File: src/rtl/instr_decode.sv
// Decode stage: decodes fetched words at push time into a 2-entry FIFO of
// decoded bundles, and presents the head entry downstream.
module instr_decode (
    input  logic        clk,
    input  logic        rst_n,
    input  logic        in_valid,
    output logic        in_ready,
    input  logic [31:0] instr,
    input  logic [31:0] pc,
    input  logic        flush,
    output logic        out_valid,
    input  logic        out_ready,
    output logic [5:0]  alu_op,
    output logic [4:0]  rs_idx,
    output logic [4:0]  rt_idx,
    output logic [4:0]  wr_idx,
    output logic [15:0] imm16,
    output logic [25:0] target,
    output logic        reg_we,
    output logic        is_jump,
    output logic        illegal,
    output logic [31:0] pc_out,
    output logic [15:0] illegal_count
);

    typedef struct packed {
        logic [5:0]  alu_op;
        logic [4:0]  rs;
        logic [4:0]  rt;
        logic [4:0]  wr;
        logic [15:0] imm16;
        logic [25:0] target;
        logic        reg_we;
        logic        is_jump;
        logic        illegal;
        logic [31:0] pc;
    } entry_t;

    function automatic entry_t decode(input logic [31:0] ins, input logic [31:0] pc_i);
        entry_t e;
        e.alu_op  = 6'h3F;
        e.rs      = ins[25:21];
        e.rt      = ins[20:16];
        e.wr      = 5'd0;
        e.imm16   = ins[15:0];
        e.target  = ins[25:0];
        e.reg_we  = 1'b0;
        e.is_jump = 1'b0;
        e.illegal = 1'b1;
        e.pc      = pc_i;
        case (ins[31:26])
            6'h00: begin
                case (ins[5:0])
                    6'h20:   begin e.alu_op = 6'h00; e.illegal = 1'b0; e.wr = ins[15:11]; end
                    6'h22:   begin e.alu_op = 6'h01; e.illegal = 1'b0; e.wr = ins[15:11]; end
                    6'h24:   begin e.alu_op = 6'h02; e.illegal = 1'b0; e.wr = ins[15:11]; end
                    6'h25:   begin e.alu_op = 6'h03; e.illegal = 1'b0; e.wr = ins[15:11]; end
                    6'h26:   begin e.alu_op = 6'h04; e.illegal = 1'b0; e.wr = ins[15:11]; end
                    default: e.illegal = 1'b1;
                endcase
            end
            6'h08:   begin e.alu_op = 6'h10; e.illegal = 1'b0; e.wr = ins[20:16]; end
            6'h02:   begin e.alu_op = 6'h00; e.illegal = 1'b0; e.is_jump = 1'b1; end
            default: e.illegal = 1'b1;
        endcase
        // Writes to r0 are architecturally void, so never raise the write enable.
        e.reg_we = !e.illegal && !e.is_jump && (e.wr != 5'd0);
        return e;
    endfunction

    entry_t     mem_r [2];
    logic       wptr_r;
    logic       rptr_r;
    logic [1:0] count_r;
    logic [15:0] icnt_r;
    entry_t     dec_s;
    entry_t     head_s;
    logic       push_s;
    logic       pop_s;

    assign dec_s     = decode(instr, pc);
    assign in_ready  = (count_r < 2'd2);
    assign out_valid = (count_r != 2'd0);
    assign push_s    = in_valid && in_ready;
    assign pop_s     = out_valid && out_ready;
    assign illegal_count = icnt_r;

    // FIFO storage, pointers and occupancy; flush beats push and pop.
    always_ff @(posedge clk) begin
        if (!rst_n) begin
            mem_r[0] <= '0;
            mem_r[1] <= '0;
            wptr_r   <= 1'b0;
            rptr_r   <= 1'b0;
            count_r  <= 2'd0;
        end else if (flush) begin
            wptr_r   <= 1'b0;
            rptr_r   <= 1'b0;
            count_r  <= 2'd0;
        end else begin
            if (push_s) begin
                mem_r[wptr_r] <= dec_s;
                wptr_r        <= ~wptr_r;
            end
            if (pop_s) begin
                rptr_r <= ~rptr_r;
            end
            case ({push_s, pop_s})
                2'b10:   count_r <= count_r + 2'd1;
                2'b01:   count_r <= count_r - 2'd1;
                default: count_r <= count_r;
            endcase
        end
    end

    // Saturating count of illegal words that actually entered the FIFO.
    always_ff @(posedge clk) begin
        if (!rst_n) begin
            icnt_r <= 16'd0;
        end else if (push_s && !flush && dec_s.illegal && (icnt_r != 16'hFFFF)) begin
            icnt_r <= icnt_r + 16'd1;
        end else begin
            icnt_r <= icnt_r;
        end
    end

    assign head_s = mem_r[rptr_r];

    // Present the head entry, forced to zero whenever nothing is valid.
    always_comb begin
        alu_op  = 6'h00;
        rs_idx  = 5'd0;
        rt_idx  = 5'd0;
        wr_idx  = 5'd0;
        imm16   = 16'h0000;
        target  = 26'h0;
        reg_we  = 1'b0;
        is_jump = 1'b0;
        illegal = 1'b0;
        pc_out  = 32'h0;
        if (out_valid) begin
            alu_op  = head_s.alu_op;
            rs_idx  = head_s.rs;
            rt_idx  = head_s.rt;
            wr_idx  = head_s.wr;
            imm16   = head_s.imm16;
            target  = head_s.target;
            reg_we  = head_s.reg_we;
            is_jump = head_s.is_jump;
            illegal = head_s.illegal;
            pc_out  = head_s.pc;
        end else begin
            pc_out  = 32'h0;
        end
    end

endmodule
File: config.mk
export PLATFORM = ihp-sg13g2
export DESIGN_NAME = instr_decode
export DESIGN_NICKNAME = d
export VERILOG_FILES = /design/src/rtl/instr_decode.sv
export SDC_FILE = /design/constraint.sdc
export NUM_CORES = 1
export LEC_CHECK = 0
export ABC_AREA = 1
export BUFFER_PORTS_ARGS = -buffer_cell sg13g2_buf_2
export CORE_MARGIN = 17
export CORE_UTILIZATION = 35
export DETAILED_ROUTE_END_ITERATION = 10
export PLACE_DENSITY = 0.55
export SLEW_MARGIN = 20
export SYNTH_ARGS = -nofsm -noshare
export SYNTH_HDL_FRONTEND = slang
export SYNTH_SLANG_ARGS = --single-unit
File: constraint.sdc
create_clock -name clk -period 2.7 [get_ports clk]
set_clock_uncertainty 0.2 [all_clocks]
set_input_delay 0.135 -clock clk [delete_from_list [all_inputs] [get_ports clk]]
set_output_delay 0.135 -clock clk [all_outputs]
set_load 0.03 [all_outputs]
Yosys cells after proc, flatten, opt, wreduce, memory -nomap -nowiden
Memories as Yosys holds them, arrays and structs flattened. A register that Yosys moved wholly into a read port is not among the register bits.
Index checks and enable logic that the tools add are counted.
{"block": "word_totals", "mem_count": 1, "input_bits": 69, "wordCells": 68, "output_inout_bits": 116, "regBits": 20, "ram_bits": 196}
{"block": "classes", "n_reduce_logical": 18, "n_eq_ne": 10, "bitwise_logic": 3, "n_mux": 28, "n_lt_le_gt_ge": 1, "n_addsub": 3}
{"name": "mem_r", "words": 2, "width": 98, "read_ports": 1, "rd_clocked_by_memory_dff": 1, "wr": 2, "line": "71", "rtl": "entry_t mem_r [2];"}
{"cell": "98-bit 2-to-1 mux", "n": 1}
{"cell": "98-bit OR reduction", "n": 1}
{"cell": "32-bit 2-to-1 mux", "n": 1}
{"cell": "6-bit equality test, second input constant", "n": 5}
{"cell": "6-bit case mux with 5 select lines", "n": 1}
{"cell": "26-bit 2-to-1 mux", "n": 1}
{"cell": "5-bit 2-to-1 mux", "n": 4}
{"cell": "6-bit case mux with 3 select lines", "n": 1}
{"cell": "16-bit by 1-bit adder with 16-bit output, second input constant", "n": 1}
{"cell": "16-bit 2-to-1 mux", "n": 1}
{"cell": "16-bit inequality test, second input constant", "n": 1}
{"cell": "1-bit 2-to-1 mux", "n": 14}
{"cell": "5-bit case mux with 2 select lines", "n": 1}
{"cell": "1-bit logical AND", "n": 7}
{"cell": "6-bit by 2-bit equality test with 1-bit output, second input constant", "n": 1}
{"cell": "6-bit by 4-bit equality test with 1-bit output, second input constant", "n": 1}
{"cell": "6-bit zero test", "n": 1}
{"cell": "6-bit 2-to-1 mux", "n": 1}
{"cell": "5-bit nonzero test", "n": 1}
{"cell": "5-bit OR reduction", "n": 1}
{"cell": "2-bit case mux with 2 select lines", "n": 1}
{"cell": "2-bit nonzero test", "n": 2}
{"cell": "2-bit OR reduction", "n": 2}
{"cell": "1-bit zero test", "n": 3}
{"cell": "7 further kinds", "n": 9}

Longest topological paths before layout
Gate-level depths: netlist of run 1.
{"block": "logic_depth", "word_depth": 8, "ltp_mapped": 14}

Least setup slack after synthesis of run 1
Ideal clock, no wire load.
{"block": "synth_timing", "path_kind": "register to register", "startpoint": "register icnt_r[0], in the netlist illegal_count[0]", "endpoint": "register icnt_r[8], in the netlist illegal_count[8]", "synth_period_minus_slack_ps": 1755, "required_ps": 2381, "path_buffers": 2, "path_slack_ps": 945, "path_stages_with_launch": 13, "setup_ps": 119, "arrival_ps": 1436, "cell_sequence": "dfrbpq_1 nand2_2 nor3_2 nand4_1 nor3_2 nand3_1 nor3_2 nand3_1 buf_4 buf_16 nand3_1 nand2_2 nor2_2"}
{"block": "synth_via", "elab_chain_len": 2}
{"item": "start: declaration", "line": "75", "rtl": "logic [15:0] icnt_r;"}
{"item": "start signal: assignment", "line": "121", "rtl": "icnt_r <= icnt_r + 16'd1;"}
{"item": "start signal: assignment", "line": "123", "rtl": "icnt_r <= icnt_r;"}
{"item": "branches (longest 2 deep; another with 16-bit by 1-bit adder with 16-bit output)"}
Several ways; the timed one is not identified.
A chain may end at the register's enable or synchronous reset.

Worst setup path after layout of run 1
{"block": "layout_timing", "startpoint": "register icnt_r[0], in the netlist illegal_count[0]", "endpoint": "register icnt_r[5], in the netlist illegal_count[5]"}
The elaborated chain is that of the path after synthesis.

==> results of run 1 <==
[area by class of cell]
type / count / area [um2] / area share (%)
sequential: 161 / 7890 / 40.1
multi-input combinational: 550 / 4730 / 24.1
timing repair buffer: 341 / 3450 / 17.6
clock buffer: 49 / 1500 / 7.65
tie: 161 / 1170 / 5.95
inverter: 165 / 905 / 4.61
clock inverter: 1 / 5.44 / 0.0277
[flip-flops by register name (all words and copies together) (netlist names), named ones only]
| name | count |
|---|---|
| count_r | 2 |
| illegal_count | 16 |
| wptr_r | 1 |
| mem_r | 140 |
| rptr_r | 1 |
[logic make-up (layout without fill, tap and decap cells)]
logic type	count (synthesis)	in the layout	share of synthesized area, %
DFF	161	161	55.4
AOI/OAI and AO/OA	310	310	19.9
xor gates and xnor gates	4	4	0.408
and+or+nand+nor	236	236	13.0
other	1	161	0.0510
buffers and inverters	250	556	11.3
[cell usage in the layout (no fill, tap or decap), drive strengths merged]
cell         count
buf            319
o21ai          217
nand2          170
inv            166
dfrbpq         161
tiehi          161
a21oi           89
dlygate4sd3     71
nor2            23
nand3           19
nor3             9
nand2b           4
nor2b            4
xnor2            4
a22oi            3
nand3b           2
and2             2
nand4            2
or2              1
a21o             1
[power groups by stage]
stage / Sequential (mW) / Clock, mW / Combinational, mW
after global placement: 3.37 / 0 / 0.272
final: 3.34 / 2.57 / 0.333
after detailed placement: 3.37 / 0 / 0.274
after floorplan: 3.37 / 0 / 0.163
after CTS: 3.34 / 2.60 / 0.334
after global routing: 3.35 / 2.72 / 0.373
[metrics by stage]
stage               hold slack (ns)  instance area [um2]  util (%)  worst slack [ns]  std cells
CTS                          0.0557                19700      49.7             0.361       1428
global route                 0.0857                19700      49.7            0.0993       1428
floorplan                    0.0404                15400         -             0.945       1122
global placement             0.0777                17000      43.0             0.597       1307
detailed placement           0.0799                17000      43.0             0.554       1307
finish                       0.0717                19700      49.7             0.361       1428
[path summary, 6_finish.rpt]
check / startpoint / to / slack (ns) / cells after the start
max: illegal_count[0] / illegal_count[5] / 0.36 / 12
min: instr[29] / mem_r[1][32] / 0.07 / 7
min reg2reg: mem_r[1][4] / mem_r[1][4] / 0.08 / 2
max reg2reg: illegal_count[0] / illegal_count[5] / 0.36 / 12
[critical path: stages (launching register included)]
cell,delay [ns]
dfrbpq_1,0.23
nand2_2,0.07
nor3_2,0.11
nand4_1,0.20
nor3_2,0.14
nand3_1,0.18
nor3_2,0.14
nand3_1,0.21
buf_1,0.19
nand3_1,0.08
nand2_1,0.06
nor2_1,0.05
dlygate4sd3_1,0.36
[routing by layer]
layer	share of wire, %	routed length [um]	vias up	global-route usage [%]
Metal2	51	16700	3129	17.7
Metal4	0.79	255	4	0.0391
Metal1	-	-	3938	-
Metal5	0.052	17	-	0
Metal3	48	15500	63	13.5
[repair_timing]
action	4_1_cts	5_1_grt
hold buffers	71	0
hold endpoints to repair	157	0
setup buffers	0	0
==> impl_metrics.yaml, run 1 <==
timing:
  fin_crit_ns: 2.34
  setup_viol: 0
  hold_viol: 0
  fmax_ghz: 0.427
  slew_viol_final: 0
  fin_setup_tns_ns: 0
  tightest_slew_ns: 0.322
  rsz0062_at_grt: "false"
  drv_fanout: 1
  post-route-period-util_pct: 86.6
  maxSlewHeadroom_pct: 87.2
drt:
  ant_nets: 0
  wl_per_cell_um: 22.7
  viasPerCell: 5.00
  drc: 0
  dr.pass1.iters: 5
  drt_iter0_markers: 262
  via_count: 7134
  wirelength_mm: 32.4
power:
  power_frac_seq_pct: 53.6
  switchingPower_mw: 1.03
  leakagePower_nw: 1350
  p_comb_share_pct: 5.3
  ir_drop_mv: 10.7
  power_mw: 6.24
  p_per_area_mw_per_mm2: 318
  clockPowerShare_pct: 41.1
  netSwitchingFraction_pct: 16.5
  internal-power_mw: 5.21
global_route:
  grt_overflow: 0
  grt_max_degree: 17
  grtUsageTotal_pct: 7.71
  grt_pass1_vias: 7628
  antenna_found_initial: 0
  grt_pass1_wl_mm: 49.9
floorplanning:
  placementRows: 52
  initial_core_util_pct: 36.0
  die_x_um: 236
  io_pins: 185
  core_mm2: 0.0395
  die_h_um: 236
  tapCellCount: 0
  die_area_mm2: 0.0555
critical_path:
  arrival_ns: 2.39
  setup.worst_path.class: "flop to flop"
  startpoint_type: "flop"
  required_ns: 2.75
  crit_fanout: 8
  worstSetupEndpointType: "flop"
placed_design:
  hpwl_mm: 24.6
  gp_congestion: 0.533
  port_buffers: 184
yosys:
  synth_cell_type_count: 29
  syn_area_mm2: 0.0142
  synth_common_cells: "217 x o21ai_1, 167 x nand2_1, 163 x inv_1"
  ys_top_cells_by_area: "dfrbpq_1 55%, o21ai_1 14%, nand2_1 8.5%, inv_1 6.2%, a21oi_1 5.6%"
  ys_ff_latch: 161
  yosysSeqAreaShare_pct: 55.4
  synth_top_area_share_pct: 55.4
  yosys_warnings: 1
  synth_ff_type: "dfrbpq_1"
  netlist_instances: 962
  synth.most_common_cell: "o21ai_1"
  syn_area_per_cell_um2: 14.8
  synth.largest_area_cell: "dfrbpq_1"
hold_path:
  min_path_type: "primary input to flop"
job:
  drv_cap: 0
clocking:
  cts_buffer_depth: 3
  clkLatencyLatePin_ns: 0.37
  cts_tree: "built"
  cts_sinks: 161
  cts_buffers: 49
  root_buffer: "buf_8"
  post_cts_resized: 0
  ctsHtreeMaxLevel: 5
  clkTransAtPathRegs_ns: 0.03
layout:
  final_layout_size_suffix_gt1_share_pct: 17.1
  num_antenna_cells: 0
  area_growth_pct: 38.0
  fillers: 2372
  fin_nets: 1498
status:
  status: "finished with violations"
  failed_checks: "max-fanout violations"
(Power assumes the default switching activity.)
==> run 2: changes to the inputs <==
CORE_UTILIZATION = 45   (was 35)
PLACE_DENSITY = 0.68   (was 0.55)
==> run 2 against run 1 <==
Effect of this change: the flow still finishes with violations (max-fanout violations); critical path depth decreased by 1; routed wire length fell by 4.1%; sequential share of layout area up 0.16 points; utilization up 14 points; first-iteration DRC count shrank 6.9%; final area shrank 0.39%; fmax rose by 11%; setup slack better by 0.24 ns; die area down 19%; via count up 0.81%; flip-flop and latch count did not move; global-route usage increased by 1.4 points; largest cell class unchanged; largest power group unchanged; highest routed layer is now Metal4.
==> impl_metrics.yaml, run 2 (synthesis results as in run 1) <==
critical_path:
  required_ns: 2.74
  setup.worst_path.class: "flop to flop"
  arrival_ns: 2.14
  startpoint_type: "flop"
  crit_fanout: 8
  worstSetupEndpointType: "flop"
clocking:
  root_buffer: "buf_8"
  clkTransAtPathRegs_ns: 0.03
  cts_buffer_depth: 3
  post_cts_resized: 0
  postCtsHoldBufs: 68
  cts_tree: "built"
  clkLatencyLatePin_ns: 0.37
  ctsHtreeMaxLevel: 5
  cts_sinks: 161
  cts_setup_buffers: 0
  cts_buffers: 49
layout:
  fillers: 1596
  largest_reg_flops: 140
  layout_commonest_cell: "o21ai_1"
  final_layout_size_suffix_gt1_share_pct: 17.3
  num_antenna_cells: 0
  mostFrequentLayoutCells: "217 x o21ai_1, 185 x buf_2, 167 x nand2_1"
  seq_area_mm2: 0.00789
  fin_cells: 1420
  area_growth_pct: 37.5
  fin_nets: 1490
  largest-register: "mem_r"
  multi_input_area_mm2: 0.00473
power:
  clockPowerShare_pct: 41.0
  power_frac_seq_pct: 53.7
  internal-power_mw: 5.21
  ir_drop_mv: 3.76
  p_comb_share_pct: 5.3
  netSwitchingFraction_pct: 16.3
  leakagePower_nw: 828
  switchingPower_mw: 1.02
  p_per_area_mw_per_mm2: 318
drt:
  via_count: 7192
  viasPerCell: 5.06
  wl_per_cell_um: 21.9
  wirelength_mm: 31.1
  dr.pass1.iters: 5
  drc: 0
  drt_iter0_markers: 244
  ant_nets: 0
timing:
  maxSlewHeadroom_pct: 86.4
  post-route-period-util_pct: 77.8
  rsz0062_at_grt: "false"
  fin_crit_ns: 2.10
  fin_setup_tns_ns: 0
  hold_viol: 0
  layout_setup_ws_ns: 0.600
  slew_viol_final: 0
  fmax_ghz: 0.476
  setup_viol: 0
  drv_fanout: 1
  tightest_slew_ns: 0.340
floorplanning:
  initial_core_util_pct: 46.2
  die_area_mm2: 0.0449
  die_x_um: 212
  placementRows: 46
  tapCellCount: 0
  io_pins: 185
  core_mm2: 0.0308
  die_h_um: 212
status:
  status: "finished with violations"
  failed_checks: "max-fanout violations"
placed_design:
  hpwl_mm: 23.4
  port_buffers: 184
  dp.cells: 1302
  gp_congestion: 0.539
  pre_cts_ws_ns: 0.541
global_route:
  grt_pass1_vias: 7467
  grt_overflow: 0
  antenna_found_initial: 0
  grt_max_degree: 17
  grtUsageTotal_pct: 9.09
  grt_pass1_wl_mm: 47.7
hold_path:
  min_path_type: "flop to flop"
job:
  drv_cap: 0
-- run 2: cell type report --
cell class	instances	area share [%]
Sequential cell	161	40.3
Multi-Input combinational cell	550	24.2
Clock inverter	1	0.0278
Clock buffer	49	7.68
Tie cell	161	5.97
Timing Repair Buffer	333	17.2
Inverter	165	4.62
-- run 2: final timing paths --
path,from,end,slack [ns],cells after the start
worst max-delay path,illegal_count[0],illegal_count[3],0.60,11
worst max register to register,illegal_count[0],illegal_count[3],0.60,11
worst min-delay path,mem_r[1][89],mem_r[1][89],0.09,2
worst min register to register,mem_r[1][89],mem_r[1][89],0.09,2
-- run 2: per-stage QoR --
step / instance area (um2) / util, % / power, mW / hold WS [ns]
2_1_floorplan: 15400 / - / 3.53 / 0.0404
3_3_place_gp: 17000 / 55.1 / 3.63 / 0.0735
3_5_place_dp: 17000 / 55.1 / 3.64 / 0.0821
4_1_cts: 19600 / 63.6 / 6.25 / 0.0595
5_1_grt: 19600 / 63.6 / 6.41 / 0.0818
6_report: 19600 / 63.6 / 6.23 / 0.0865
-- run 2: critical path, cell delays in order, from the launching register on --
cell      delay [ns]
dfrbpq_1        0.23
nand2_2         0.08
nor3_2          0.11
nand4_1         0.21
nor3_2          0.15
nand3_1         0.17
nor3_2          0.13
nand3_1         0.28
buf_1           0.21
nand2_1         0.07
nand2_1         0.06
a21oi_1         0.08
-- run 2: per-layer routing --
layer / vias to the layer above / wire length (um) / GRT usage (%)
Metal1: 3932 / - / -
Metal2: 3157 / 16700 / 22.4
Metal3: 103 / 13800 / 14.7
Metal4: 0 / 644 / 0
Metal5: - / 0 / 0
-- run 2: power by group through the flow --
stage	Combinational [mW]	Clock (mW)	Sequential (mW)
global placement	0.264	0	3.37
finish	0.330	2.55	3.34
global route	0.365	2.70	3.35
floorplan	0.163	0	3.37
CTS	0.326	2.58	3.34
detailed placement	0.267	0	3.37
==> run 3: changes to the inputs <==
clock period = 2 ns   (was 2.7 ns; I/O delays follow)
==> run 3 against run 2 <==
Effect of this change: the flow still finishes with violations (max-fanout violations); setup slack worse by 0.47 ns; sequential share of layout area fell by 0.51 points; clock-buffer cell count unchanged; non-clock buffer count increased by 20; cell count up 1.4%; routed wire length increased by 1.6%; power up 35%; via count is 0.67% higher; critical endpoint is now illegal_count[14]; largest power group unchanged; highest routed layer is now Metal5.
==> impl_metrics.yaml, run 3 (synthesis results as in run 1) <==
status:
  status: "finished with violations"
  failed_checks: "max-fanout violations"
drt:
  viasPerCell: 5.03
  wl_per_cell_um: 21.9
  dr.pass1.iters: 5
  wirelength_mm: 31.6
  drc: 0
  ant_nets: 0
  via_count: 7240
  drt_iter0_markers: 391
floorplanning:
  placementRows: 46
  io_pins: 185
  die_area_mm2: 0.0449
  core_mm2: 0.0308
  die_x_um: 212
  die_h_um: 212
  tapCellCount: 0
  initial_core_util_pct: 46.2
power:
  netSwitchingFraction_pct: 16.2
  switchingPower_mw: 1.36
  leakagePower_nw: 807
  internal-power_mw: 7.04
  power_frac_seq_pct: 53.7
  p_per_area_mw_per_mm2: 424
  ir_drop_mv: 7.72
  p_comb_share_pct: 5.5
  clockPowerShare_pct: 40.8
clocking:
  cts_buffer_depth: 3
  cts_buffers: 49
  clkTransAtPathRegs_ns: 0.03
  cts_tree: "built"
  ctsHtreeMaxLevel: 5
  root_buffer: "buf_8"
  clkLatencyLatePin_ns: 0.37
  cts_sinks: 161
critical_path:
  critPathSlowestCell: "dlygate4sd3_1"
  crit_fanout: 7
  cp.buffers_inverters: 5
  required_ns: 2.03
  crit_chain: "dlygate4sd3_1 -> buf_2 -> nor3_1 -> or2_1 -> nand2b_1 -> nand2_1 -> nand3b_1 -> dlygate4sd3_1 -> inv_2 -> buf_2 -> nand2_1 -> nor2_1 -> nor3_1"
  worstSetupEndpointType: "flop"
  startpoint_type: "primary input"
  setup.worst_path.class: "primary input to flop"
  arrival_ns: 1.90
  crit_family: "buffers and inverters"
  cpPeakStageDelay_ns: 0.40
layout:
  num_antenna_cells: 0
  final_area_mm2: 0.0198
  final_layout_size_suffix_gt1_share_pct: 18.0
  largest_reg_flops: 140
  area_growth_pct: 39.3
  multi_input_area_mm2: 0.00474
  largest-register: "mem_r"
  fin_cells: 1440
  fin_nets: 1510
  fillers: 1618
  layout_commonest_cell: "o21ai_1"
  seq_area_mm2: 0.00789
  mostFrequentLayoutCells: "217 x o21ai_1, 190 x buf_2, 166 x nand2_1"
timing:
  fin_crit_ns: 1.87
  drv_fanout: 1
  post-route-period-util_pct: 93.5
  maxSlewHeadroom_pct: 91.0
  tightest_slew_ns: 0.226
  layout_setup_ws_ns: 0.130
  fin_setup_tns_ns: 0
  hold_viol: 0
  setup_viol: 0
  slew_viol_final: 0
  fmax_ghz: 0.535
placed_design:
  port_buffers: 184
  placed_cell_area_mm2: 0.0171
  dp.cells: 1315
  hpwl_mm: 23.7
  gp_congestion: 0.537
  pre_cts_ws_ns: 0.0950
global_route:
  grt_overflow: 0
  grt_pass1_wl_mm: 48.8
  grt_max_degree: 17
  grt_pass1_vias: 7575
  grtUsageTotal_pct: 9.30
  antenna_found_initial: 0
hold_path:
  min_path_type: "primary input to flop"
job:
  drv_cap: 0
run 3: cell types whose count changed in the layout (fill, tap and decap cells not counted), moves of 3 or more:
cell / delta
buf_2: +5
buf_1: +8
buf_8: +3
dlygate4sd3_1: +4
inv_1: -3
inv_2: +3
run 3: worst min-delay path, delay by kind of cell:
kind | cells | cell delay (ns)
simple gates | 4 | 0.33
buf+inv | 1 | 0.06
compound gates | 1 | 0.04
run 3: what timing repair did:
item	in CTS	in global routing
hold buffers	72	0
endpoints found under the setup margin	0	37
gates resized for setup	0	11
endpoints found under the hold margin	160	0
setup buffers	0	3
run 3: layout make-up:
cell class,instances,share of cell area (%)
Clock inverter,1,0.0274
Timing Repair Buffer,353,18.2
Multi-Input combinational cell,550,23.9
Clock buffer,49,7.59
Sequential cell,161,39.8
Tie cell,161,5.89
Inverter,165,4.59
run 3: stage by stage:
step                utilization (%)  hold slack, ns  power [mW]
floorplan                         -         0.00537        4.76
global placement               55.5          0.0763        4.91
detailed placement             55.5          0.0774        4.92
CTS                            64.2          0.0109        8.44
global route                   64.4          0.0396        8.65
finish                         64.4          0.0316        8.40
run 3: worst paths after layout:
path	start	slack, ns	endpoint	depth (start not counted)
min reg2reg	mem_r[1][84]	0.09	mem_r[1][84]	2
min	instr[26]	0.03	mem_r[1][32]	6
max reg2reg	illegal_count[1]	0.14	illegal_count[7]	12
max	instr[1]	0.13	illegal_count[14]	13
run 3: power groups by stage:
stage	clock (mW)	sequential, mW	combinational, mW
after floorplan	0	4.54	0.219
after global placement	0	4.55	0.366
after detailed placement	0	4.55	0.370
after CTS	3.47	4.51	0.451
after global routing	3.62	4.52	0.510
final	3.43	4.52	0.458
run 3: layer usage:
metal,vias to the layer above,share of wire (%),GRT usage [%],routed length (um)
Metal1,3975,-,-,-
Metal2,3127,54,23.3,16900
Metal3,136,44,14.7,13800
Metal4,2,2.8,0.187,890
Metal5,-,0.066,0,21
